--- src/rtl/rvfi_shadow_regfile.sv ---
// rvfi_shadow_regfile: x1..x31 shadow storage with known bits, two async read ports, one write port
module rvfi_shadow_regfile #(
  parameter int W = 32
) (
  input  logic         clock,
  input  logic         reset,
  input  logic [4:0]   ra1,
  input  logic [4:0]   ra2,
  output logic [W-1:0] rd1,
  output logic [W-1:0] rd2,
  output logic         kn1,
  output logic         kn2,
  input  logic         we,
  input  logic [4:0]   wa,
  input  logic [W-1:0] wd
);
  logic [W-1:0] data_q [32];
  logic [W-1:0] data_d [32];
  logic [31:0]  known_q, known_d;
  always_comb begin
    data_d  = data_q;
    known_d = known_q;
    if (we && wa != 5'd0) begin
      data_d[wa]  = wd;
      known_d[wa] = 1'b1;
    end
  end
  always_ff @(posedge clock or negedge reset)
    if (!reset) known_q <= '0;
    else known_q <= known_d;
  // data needs no reset: entries are ignored until their known bit is set
  always_ff @(posedge clock) data_q <= data_d;
  assign rd1 = data_q[ra1];
  assign rd2 = data_q[ra2];
  assign kn1 = known_q[ra1];
  assign kn2 = known_q[ra2];
endmodule

--- config.mk ---
export PLATFORM = ihp-sg13g2
export DESIGN_NAME = rvfi_shadow_regfile
export DESIGN_NICKNAME = d
export VERILOG_FILES = /design/src/rtl/rvfi_shadow_regfile.sv
export SDC_FILE = /design/constraint.sdc
export NUM_CORES = 1
export LEC_CHECK = 0
export BUFFER_PORTS_ARGS = -buffer_cell sg13g2_buf_2
export CORE_UTILIZATION = 46
export DETAILED_ROUTE_END_ITERATION = 8
export GPL_TIMING_DRIVEN = 0
export SYNTH_ARGS = -nofsm -noshare
export SYNTH_HDL_FRONTEND = slang
export SYNTH_SLANG_ARGS = --single-unit
--- constraint.sdc ---
create_clock -name clock -period 4.25 [get_ports clock]
set_input_delay 0.85 -clock clock [delete_from_list [all_inputs] [get_ports clock]]
set_output_delay 0.85 -clock clock [all_outputs]
set_load 0.01 [all_outputs]
---- After elaboration in Yosys (flattened, before gate mapping) ----
Cells that the tools add are included.
word-level totals
  register bits ........................... 1,056
  input bits .............................. 50
  output and inout bits ................... 66
  word-level logic and storage cells ...... 64
operators by class
  magnitude comparators ................... 8
  muxes and demuxes ....................... 15
  bitwise logic cells ..................... 4
  reductions and logical operators ........ 4
operators with widths
  operator              number
  $bwmux W1024          1
  $bmux W32 S5          2
  $demux W32 S5         1
  $mux W32              5
  $or A32 B32 Y32       1
  $ge A6 B6 Y1 const B  3
  $lt A5 B6 Y1 const B  3
  $not A5 Y6            3
  $bmux W1 S5           2
  $lt A6 B1 Y1 const B  1
  $demux W1 S5          1
  $ge A5 B1 Y1 const B  1
  $reduce_bool A5 Y1    1
  $logic_and A1 B1 Y1   3
  $mux W1               3

---- Logic depth before layout (Yosys ltp) ----
Gate-level depths: netlist of the first run.
  word-level depth ........................ 6
  mapped depth ............................ 9

---- Worst setup path before layout of the first run ----
OpenSTA, ideal clock, no wires.
  path kind ............................... input port to output port
  start point ............................. in ra2[2]
  end point ............................... out kn2
  data arrival time ....................... 1.691 ns
  path slack .............................. 1.709 ns
  stages on the path ...................... 7
  buffers on the path ..................... 4
  cell sequence ........................... buf_8 -> buf_16 -> buf_16 -> buf_16 -> mux4_1 -> mux4_1 -> mux2_1
on the way
  cells in the longest elaborated chain, start to end .. 2
ends and longest elaborated chain
  element                        RTL line  text
  from (decl)                    8         input logic [4:0] ra2,
  $bmux W1 S5                    36        assign kn2 = known_q[ra2];
  $mux W1 (not written as such)  36
  to (decl)                      12        output logic kn2,
No other way between the ends. The select of a mux whose other input is x is not followed.

---- Worst setup path in the final report of the first run ----
  start point ............................. in ra1[2]
  end point ............................... out rd1[6]
on the way
  cells in the longest elaborated chain, start to end .. 4
ends and longest elaborated chain
  element                                       RTL line  text
  from (decl)                                   7         input logic [4:0] ra1,
  $not A5 Y6 (not written as such)              33        assign rd1 = data_q[ra1];
  $bmux W32 S5                                  33
  $mux W32 (not written as such) (2 in series)  33
  to (decl)                                     9         output logic [W-1:0] rd1,
No other way between the ends. The select of a mux whose other input is x is not followed.

==> flow_summary.toml, run 1 <==
[finish]
final_cell_mix = "1197 x mux2_1, 1024 x dfrbpq_1, 992 x tiehi, 453 x buf_1, 448 x mux4_1"
drive_gt1_share_pct = 12.84
fill_cells = 11190
stdcell_area_um2 = 122800
finalNetCount = 5473
layout_commonest_cell = "mux2_1"
syn_to_final_growth_pct = 18.19

[status]
violations = "max-fanout violations, negative setup slack"
status = "finished with violations"

[global_route]
grt-ovfl-total = 0
grt_max_degree = 17
grt_pass1_wl_um = 488900
antenna_found_initial = 13
grt_use_total_pct = 18.83
grt_pass1_vias = 40010

[worst_hold_path]
hold_path.class = "register to register"
hold-path-cell-count = 1
min_from = "known_q[0]"
min_to = "known_q[0]"

[power]
switching_power_mw = 6.215
swShare_pct = 20.55
pwr-share-comb_pct = 14.6
power.internal_mw = 24.02
ir_drop_v = 0.005497
p_total_mw = 30.25
p_seq_share_pct = 54.5
pwr-share-clk_pct = 30.8
power.leakage_nw = 7352
pwr_density_cell_nw_per_um2 = 246.4

[setup_path]
worst-r2r-setup-slack_ns = 3.77
cp_common_cell = "buf_8"
slowest_delay_ns = 0.51
crit_type = "input pin to output port"
r2r_end = "data_q[392]"
reg2reg_depth = 1
arrival_ns = 3.42
reg2reg_from = "data_q[392]"
cp_max_fo = 8
cp.required_ns = 3.40
slowest_stage = "buf_1"
cp-start-kind = "input pin"
end_kind = "output port"
crit_chain = "buf_8 -> buf_8 -> buf_8 -> buf_1 -> buf_8 -> buf_1 -> a22oi_1 -> o21ai_1 -> o21ai_1 -> o21ai_1 -> buf_2"

[clock_network]
cts.htree.levels = 5
post-cts-setup-buffers = 0
cts_root_buf = "buf_16"
cts_buffers = 177
clock_path_buffers = 4
clk_pin_slew_worst_paths_ns = 0.02
clkSinkCount = 1024
holdBufCountCts = 0
cts_tree = "done"
clock_latency_ns = 0.42

[yosys]
synth_seq_cells = 1024
syn_area_um2 = 103900
yosysTopAreaCell = "dfrbpq_1"
yosysWarnings = 2
syn_area_per_cell_um2 = 27.37
synth_area_leaders = "dfrbpq_1 48%, mux2_1 21%, mux4_1 16%, buf_8 4.9%, a22oi_1 1.5%"
synthCells = 3794
ys_seq_area_share_pct = 48.30
yosys.area.top_type_share_pct = 48.30
synth.distinct_cells = 30

[placed_design]
place_ws_ns = -1.454
dp_hpwl_um = 302300
gp_congestion = 0.5310
dpl-instance-area_um2 = 114500
io_buffers = 70

[floorplanning]
taps = 0
rows = 125
fp.dieArea_um2 = 260300
design.core.area_um2 = 224300
io_pins = 116
fp.dieH_um = 510.2
die_w_um = 510.2
start_util_pct = 46.30

[timing]
fmax_ghz = 0.2341
fin_ws_ns = -0.02195
drv_fanout = 2
drv_slew = 0
finalSetupViolations = 1
finalCriticalPeriod_ns = 4.272
tightest_slew_ns = 1.086
rsz0062_at_grt = "no"
min_period_over_period_pct = 100.5
finalHoldViolations = 0
fin_tns_setup_ns = -0.02195
clock_skew_ns = 0
slew_headroom_pct = 56.69

[detailed_routing]
vias = 41710
totalWireLength_um = 388300
post_drt_wl_per_cell_um = 71.62
metal3_length_um = 185600
viasPerCell = 7.693
drc_errors = 0
first_pass_iters = 7
drtAntennaViolNets = 0
wl_metal2_um = 156400
drtIter0Drc = 4734
wl_metal4_um = 37900

[run]
cap_viol_max_count = 0
## metal layers
layer	GRT usage, %	up-vias	part of all wire (%)
Metal5	1.209	-	2.2
Metal4	3.411	322	9.8
Metal3	32.95	2706	48
Metal2	38.20	20620	40
Metal1	-	18060	-
## flip-flops by register name (all words and copies together), names as in the netlist
register / flops
known_q: 32
data_q: 992
## power by group through the flow
stage / clock (mW) / combinational (mW) / sequential (mW)
final: 9.32 / 4.43 / 16.5
after global routing: 9.54 / 4.60 / 16.6
after global placement: 0 / 4.01 / 16.5
after detailed placement: 0 / 4.28 / 16.5
after floorplan: 0 / 3.03 / 16.2
after CTS: 9.19 / 4.31 / 16.4
## worst max-delay path, delay by kind of cell
family / cells / cell delay [ns]
AOI/OAI and AO/OA: 4 / 1.00
buffers and inverters: 7 / 1.55
## cells in the mapped netlist (all sizes together)
library cell	instances
dfrbpq	1024
nand2	77
or4	1
buf	484
nand3b	2
inv	7
o21ai	87
tiehi	1
nor4	2
nor2b	18
nand2b	60
nor2	39
mux4	448
and2	13
mux2	1197
a21o	28
nor3	3
a21oi	11
a22oi	140
or2	57
a221oi	74
nand3	21
## worst max-delay path by stage
stage	startpoint	depth (start not counted)	slack (ns)	to
2_1_floorplan	ra2[2]	7	1.71	kn2
3_3_place_gp	ra2[3]	7	0.77	rd2[20]
3_5_place_dp	ra1[3]	13	-1.45	rd1[11]
4_1_cts	ra2[0]	13	0.01	rd2[2]
5_1_grt	ra1[2]	11	0.003	rd1[4]
6_report	ra1[2]	11	-0.02	rd1[6]
## kinds of logic (layout without fill, tap and decap cells)
logic type	after synthesis	in the layout	share of synthesized area, %
other	1	993	0.006988
flip-flops	1024	1024	48.30
multiplexers	1645	1645	37.35
AND/OR/NAND/NOR	293	293	2.491
buffers and inverters	491	1127	8.154
AO/OA/AOI/OAI	340	340	3.695
## final cells by class
type	instances	area [um^2]	share of cell area, %
Antenna cell	1	5.443	0.004434
Sequential cell	1024	50160	40.87
Multi-Input combinational cell	2278	45220	36.84
Tie cell	992	7200	5.865
Timing Repair Buffer	459	3671	2.990
Inverter	7	38.10	0.03104
Clock buffer	177	8029	6.540
Buffer	484	8430	6.867
## through the flow
step           cells  util, %  hold WS, ns
2_1_floorplan   4785        -       0.2592
3_3_place_gp    4855    49.79       0.2678
3_5_place_dp    5244    51.05       0.2723
4_1_cts         5421    54.70       0.2788
5_1_grt         5421    54.72       0.3012
6_report        5422    54.73       0.2776
## timing repair
item	CTS	global route
endpoints found under the setup margin	63	35
resized for setup	66	21
pin swaps	1	2
Note: power is estimated with default switching activity, not from simulation.
==> inputs of run 2 (changes only) <==
Settings changed: ABC_AREA set to 1.
==> flow_summary.toml, run 2 <==
[status]
status = "finished with violations"
violations = "design-rule violations, max-fanout violations, negative setup slack"

[clock_network]
clkSinkCount = 1024
holdBufCountCts = 0
cts_buffers = 177
post-cts-setup-buffers = 0
clock_latency_ns = 0.46
cts_root_buf = "buf_16"
clk_pin_slew_worst_paths_ns = 0.02
cts.htree.levels = 5
cts_tree = "done"
clock_path_buffers = 4

[global_route]
antenna_found_initial = 12
grt_max_degree = 17
grt_use_total_pct = 26.86
grt_pass1_wl_um = 759500
grt_pass1_vias = 64800
grt-ovfl-total = 0

[power]
pwr_density_cell_nw_per_um2 = 225.9
p_total_mw = 30.56
ir_drop_v = 0.007621
power.leakage_nw = 7658

[setup_path]
arrival_ns = 3.65
slowest_delay_ns = 0.50
crit_type = "input pin to output port"
slowest_stage = "buf_1"
reg2reg_from = "data_q[960]"
cp-start-kind = "input pin"
reg2reg_depth = 2
crit_chain = "buf_8 -> nor2_2 -> buf_8 -> buf_8 -> buf_1 -> buf_4 -> buf_1 -> a21oi_1 -> nand3_1 -> nand3_1 -> nand3_1 -> nand2_1 -> buf_2"
worst-r2r-setup-slack_ns = 3.68
cp_max_fo = 8
startpoint = "ra2[2]"
crit_end = "rd2[28]"
end_kind = "output port"
cp.required_ns = 3.40
r2r_end = "data_q[960]"

[timing]
min_period_over_period_pct = 105.8
slew_headroom_pct = 59.28
tightest_slew_ns = 1.021
drv_fanout = 10
finalSetupViolations = 49
fin_tns_setup_ns = -5.568
fin_ws_ns = -0.2468
finalHoldViolations = 0
drv_slew = 0
fmax_ghz = 0.2224
clock_skew_ns = 0
finalCriticalPeriod_ns = 4.497

[yosys]
yosys.area.top_type_share_pct = 44.08
ys_seq_area_share_pct = 44.08
yosysTopAreaCell = "dfrbpq_1"
synthTopCellsByCount = "2720 x nand2_1, 1362 x nand3_1, 1051 x o21ai_1"
synth.distinct_cells = 24
synth-main-ff-cell = "dfrbpq_1"
syn_area_um2 = 113800
synth_area_leaders = "dfrbpq_1 44%, nand2_1 17%, nand3_1 11%, o21ai_1 8.4%, buf_8 6.3%"
synth_seq_cells = 1024
yosysWarnings = 2
syn_area_per_cell_um2 = 13.92
yosysMostFrequentCell = "nand2_1"
synthCells = 8178

[finish]
stdcell_count = 10180
finalNetCount = 10210
layout_commonest_cell = "nand2_1"
largestRegisters = "data_q (992), known_q (32)"
top_register = "data_q"
final_cell_mix = "2720 x nand2_1, 1362 x nand3_1, 1051 x o21ai_1, 1024 x dfrbpq_1, 992 x tiehi"
largest_reg_flops = 992
syn_to_final_growth_pct = 18.88
drive_gt1_share_pct = 9.815
final_util_pct = 54.99

[placed_design]
gp_congestion = 0.7238
io_buffers = 104
dp_hpwl_um = 506200
dp_cells = 9981

[worst_hold_path]
min_from = "data_q[817]"
hold_path.class = "register to register"

[detailed_routing]
vias = 75410
totalWireLength_um = 609200
first_pass_iters = 9
post_drt_wl_per_cell_um = 59.84
viasPerCell = 7.407
drc_errors = 2
drtIter0Drc = 12370
drtAntennaViolNets = 0

[floorplanning]
design.core.area_um2 = 246000
io_pins = 116
fp.dieArea_um2 = 283400
fp.dieH_um = 532.4
taps = 0
rows = 131
die_w_um = 532.4
start_util_pct = 46.26

[run]
cap_viol_max_count = 0
-- run 2: metrics by stage --
step / instance area [um^2] / setup WS [ns] / hold WS [ns]
floorplan: 121000 / 1.813 / 0.2601
global placement: 121900 / 0.7657 / 0.2694
detailed placement: 127100 / -0.6230 / 0.2784
CTS: 135100 / 0.002268 / 0.2866
global route: 135200 / -0.04841 / 0.2962
finish: 135300 / -0.2468 / 0.2838
-- run 2: final cells by class --
cell class | instances | area, um^2
inverters | 484 | 2691
fillers | 14150 | 110700
multi-input cells | 5923 | 48790
diodes | 23 | 125.2
flip-flops and latches | 1024 | 50160
clock buffers | 177 | 8029
repair buffers | 812 | 6140
tie cells | 992 | 7200
plain buffers | 746 | 12150
-- run 2: worst min path at each step --
stage                     cells past startpoint           to  slack (ns)
after floorplan                               1   known_q[0]        0.26
after global placement                        1   known_q[0]        0.27
after detailed placement                      1   known_q[0]        0.28
final                                         2  data_q[817]        0.28
after CTS                                     1   known_q[0]        0.29
after global routing                          2  data_q[113]        0.30
-- run 2: cells by family after synthesis --
logic type      after synthesis  share of synthesized area [%]
simple gates               4449                          31.09
compound gates             1474                          11.79
buf+inv                    1230                          13.04
flops                      1024                          44.08
other cells                   1                       0.006377
-- run 2: timing repair --
item                       CTS  global route
hold endpoints to repair     0             0
resized for setup           18            10
setup endpoints to repair   34            13
-- run 2: power breakdown --
group / internal (mW) / switching, mW
combinational: 1.52 / 3.31
clock: 6.07 / 3.31
sequential: 15.3 / 1.02
total: 22.9 / 7.63
-- run 2: per-layer routing --
layer / share of wire, % / vias to the layer above / wire, um / global-route usage [%]
Metal1: - / 30490 / - / -
Metal2: 30 / 33320 / 182200 / 45.85
Metal3: 40 / 8796 / 243700 / 41.83
Metal4: 21 / 2803 / 129800 / 14.97
Metal5: 8.8 / - / 53490 / 5.776
-- run 2: worst max-delay path, delay by kind of cell --
kind,cells,cell delay [ns]
buffers and inverters,7,1.73
AO/OA/AOI/OAI,1,0.20
AND/OR/NAND/NOR,5,0.82
==> inputs of run 3 (changes only) <==
Settings changed: GPL_TIMING_DRIVEN 0 to not set.
Clock period 4.25 ns to 5.7 ns, I/O delays scaled along.
==> flow_summary.toml, run 3 (synthesis results as in run 2) <==
[floorplanning]
taps = 0
die_w_um = 532.4
start_util_pct = 46.26
design.core.area_um2 = 246000
io_pins = 116
fp.dieArea_um2 = 283400
rows = 131
fp.dieH_um = 532.4

[power]
pwr-share-clk_pct = 32.0
swShare_pct = 21.43
ir_drop_v = 0.01061
p_total_mw = 21.51
switching_power_mw = 4.610
pwr_density_cell_nw_per_um2 = 171.4
p_seq_share_pct = 56.2
power.internal_mw = 16.89
power.leakage_nw = 8084
pwr-share-comb_pct = 11.8

[timing]
min_period_over_period_pct = 81.21
rsz0062_at_grt = "no"
finalSetupViolations = 0
slew_headroom_pct = 68.29
fin_ws_ns = 1.071
finalHoldViolations = 0
drv_slew = 0
clock_skew_ns = 0
fmax_ghz = 0.2160
tightest_slew_ns = 0.7952
drv_fanout = 1
fin_tns_setup_ns = 0
finalCriticalPeriod_ns = 4.629

[setup_path]
reg2reg_depth = 2
reg2reg_from = "data_q[583]"
cp.required_ns = 4.56
worst-r2r-setup-slack_ns = 5.20
startpoint = "ra1[2]"
end_kind = "output port"
arrival_ns = 3.49
crit_end = "rd1[29]"
cp_max_fo = 8
cp-start-kind = "input pin"
crit_type = "input pin to output port"
r2r_end = "data_q[583]"

[finish]
antenna_cells = 0
top_register = "data_q"
layout_commonest_cell = "nand2_1"
fill_cells = 14530
largestRegisters = "data_q (992), known_q (32)"
finalNetCount = 9803
largest_reg_flops = 992
drive_gt1_share_pct = 3.836
stdcell_count = 9751
final_cell_mix = "2720 x nand2_1, 1362 x nand3_1, 1051 x o21ai_1, 1024 x dfrbpq_1, 1015 x buf_1"
syn_to_final_growth_pct = 10.26

[global_route]
grt_max_degree = 17
antenna_found_initial = 2
grt_pass1_wl_um = 454100
grt_use_total_pct = 13.92
grt_pass1_vias = 58100
grt-ovfl-total = 0

[clock_network]
cts_tree = "done"
clock_path_buffers = 4
holdBufCountCts = 0
ctsResizeCount = 0
clkSinkCount = 1024
cts_buffers = 177
post-cts-setup-buffers = 0
cts.htree.levels = 5
cts_root_buf = "buf_16"
clk_pin_slew_worst_paths_ns = 0.02
clock_latency_ns = 0.42

[placed_design]
gp_congestion = 0.5349
dp_cells = 9574
dp_hpwl_um = 241600
io_buffers = 115
place_ws_ns = 1.156

[detailed_routing]
first_pass_iters = 5
drc_errors = 0
metal3_length_um = 144900
wl_metal2_um = 146000
vias = 61020
drtIter0Drc = 4702
wl_metal4_um = 22030
viasPerCell = 6.258
post_drt_wl_per_cell_um = 32.17
drtAntennaViolNets = 0
totalWireLength_um = 313700

[status]
status = "finished with violations"
violations = "max-fanout violations"

[run]
cap_viol_max_count = 0

[worst_hold_path]
hold-path-cell-count = 0
hold_path.class = "register to register"
-- run 3: how the worst min path moves through the flow --
| stage | startpoint | end | slack [ns] |
|---|---|---|---|
| after floorplan | known_q[0] | known_q[0] | 0.26 |
| after global placement | known_q[0] | known_q[0] | 0.21 |
| after detailed placement | known_q[0] | known_q[0] | 0.22 |
| after CTS | known_q[0] | known_q[0] | 0.22 |
| after global routing | known_q[0] | known_q[0] | 0.23 |
| final | known_q[0] | known_q[0] | 0.22 |
-- run 3: power groups by stage --
| stage | clock network (mW) | logic [mW] | registers (mW) |
|---|---|---|---|
| 3_3_place_gp | 0 | 2.39 | 12.1 |
| 3_5_place_dp | 0 | 2.46 | 12.1 |
| 6_report | 6.88 | 2.54 | 12.1 |
| 5_1_grt | 7.14 | 2.85 | 12.2 |
| 2_1_floorplan | 0 | 1.96 | 11.9 |
| 4_1_cts | 6.87 | 2.48 | 12.1 |
-- run 3: final cells by class --
| class | count | area [um^2] | share of cell area, % |
|---|---|---|---|
| clock buffer | 177 | 8029 | 6.398 |
| inverter | 484 | 2691 | 2.144 |
| sequential | 1024 | 50160 | 39.98 |
| tie | 992 | 7200 | 5.738 |
| multi-input combinational | 5923 | 48790 | 38.88 |
| timing repair buffer | 1151 | 8606 | 6.858 |
-- run 3: critical path: stages --
cell,delay [ns]
buf_2,0.19
buf_2,0.18
buf_1,0.26
buf_1,0.23
buf_1,0.25
buf_1,0.21
buf_1,0.15
buf_1,0.19
nand2_1,0.09
nand3_1,0.05
nand3_1,0.12
nand3_1,0.08
nand3_1,0.12
nand2_1,0.11
buf_2,0.11
-- run 3: stage by stage --
stage          utilization, %  hold slack, ns  instance area, um^2
2_1_floorplan               -          0.2601               121000
3_3_place_gp            47.74          0.2143               117500
3_5_place_dp            47.74          0.2152               117500
4_1_cts                 51.01          0.2224               125500
5_1_grt                 51.01          0.2284               125500
6_report                51.01          0.2192               125500
-- run 3: per-layer routing --
metal	GRT usage (%)	up-vias	share of wire [%]
Metal2	32.20	28410	47
Metal3	23.54	2976	46
Metal4	0.6661	92	7.0
Metal1	-	29540	-
Metal5	0	-	0.24
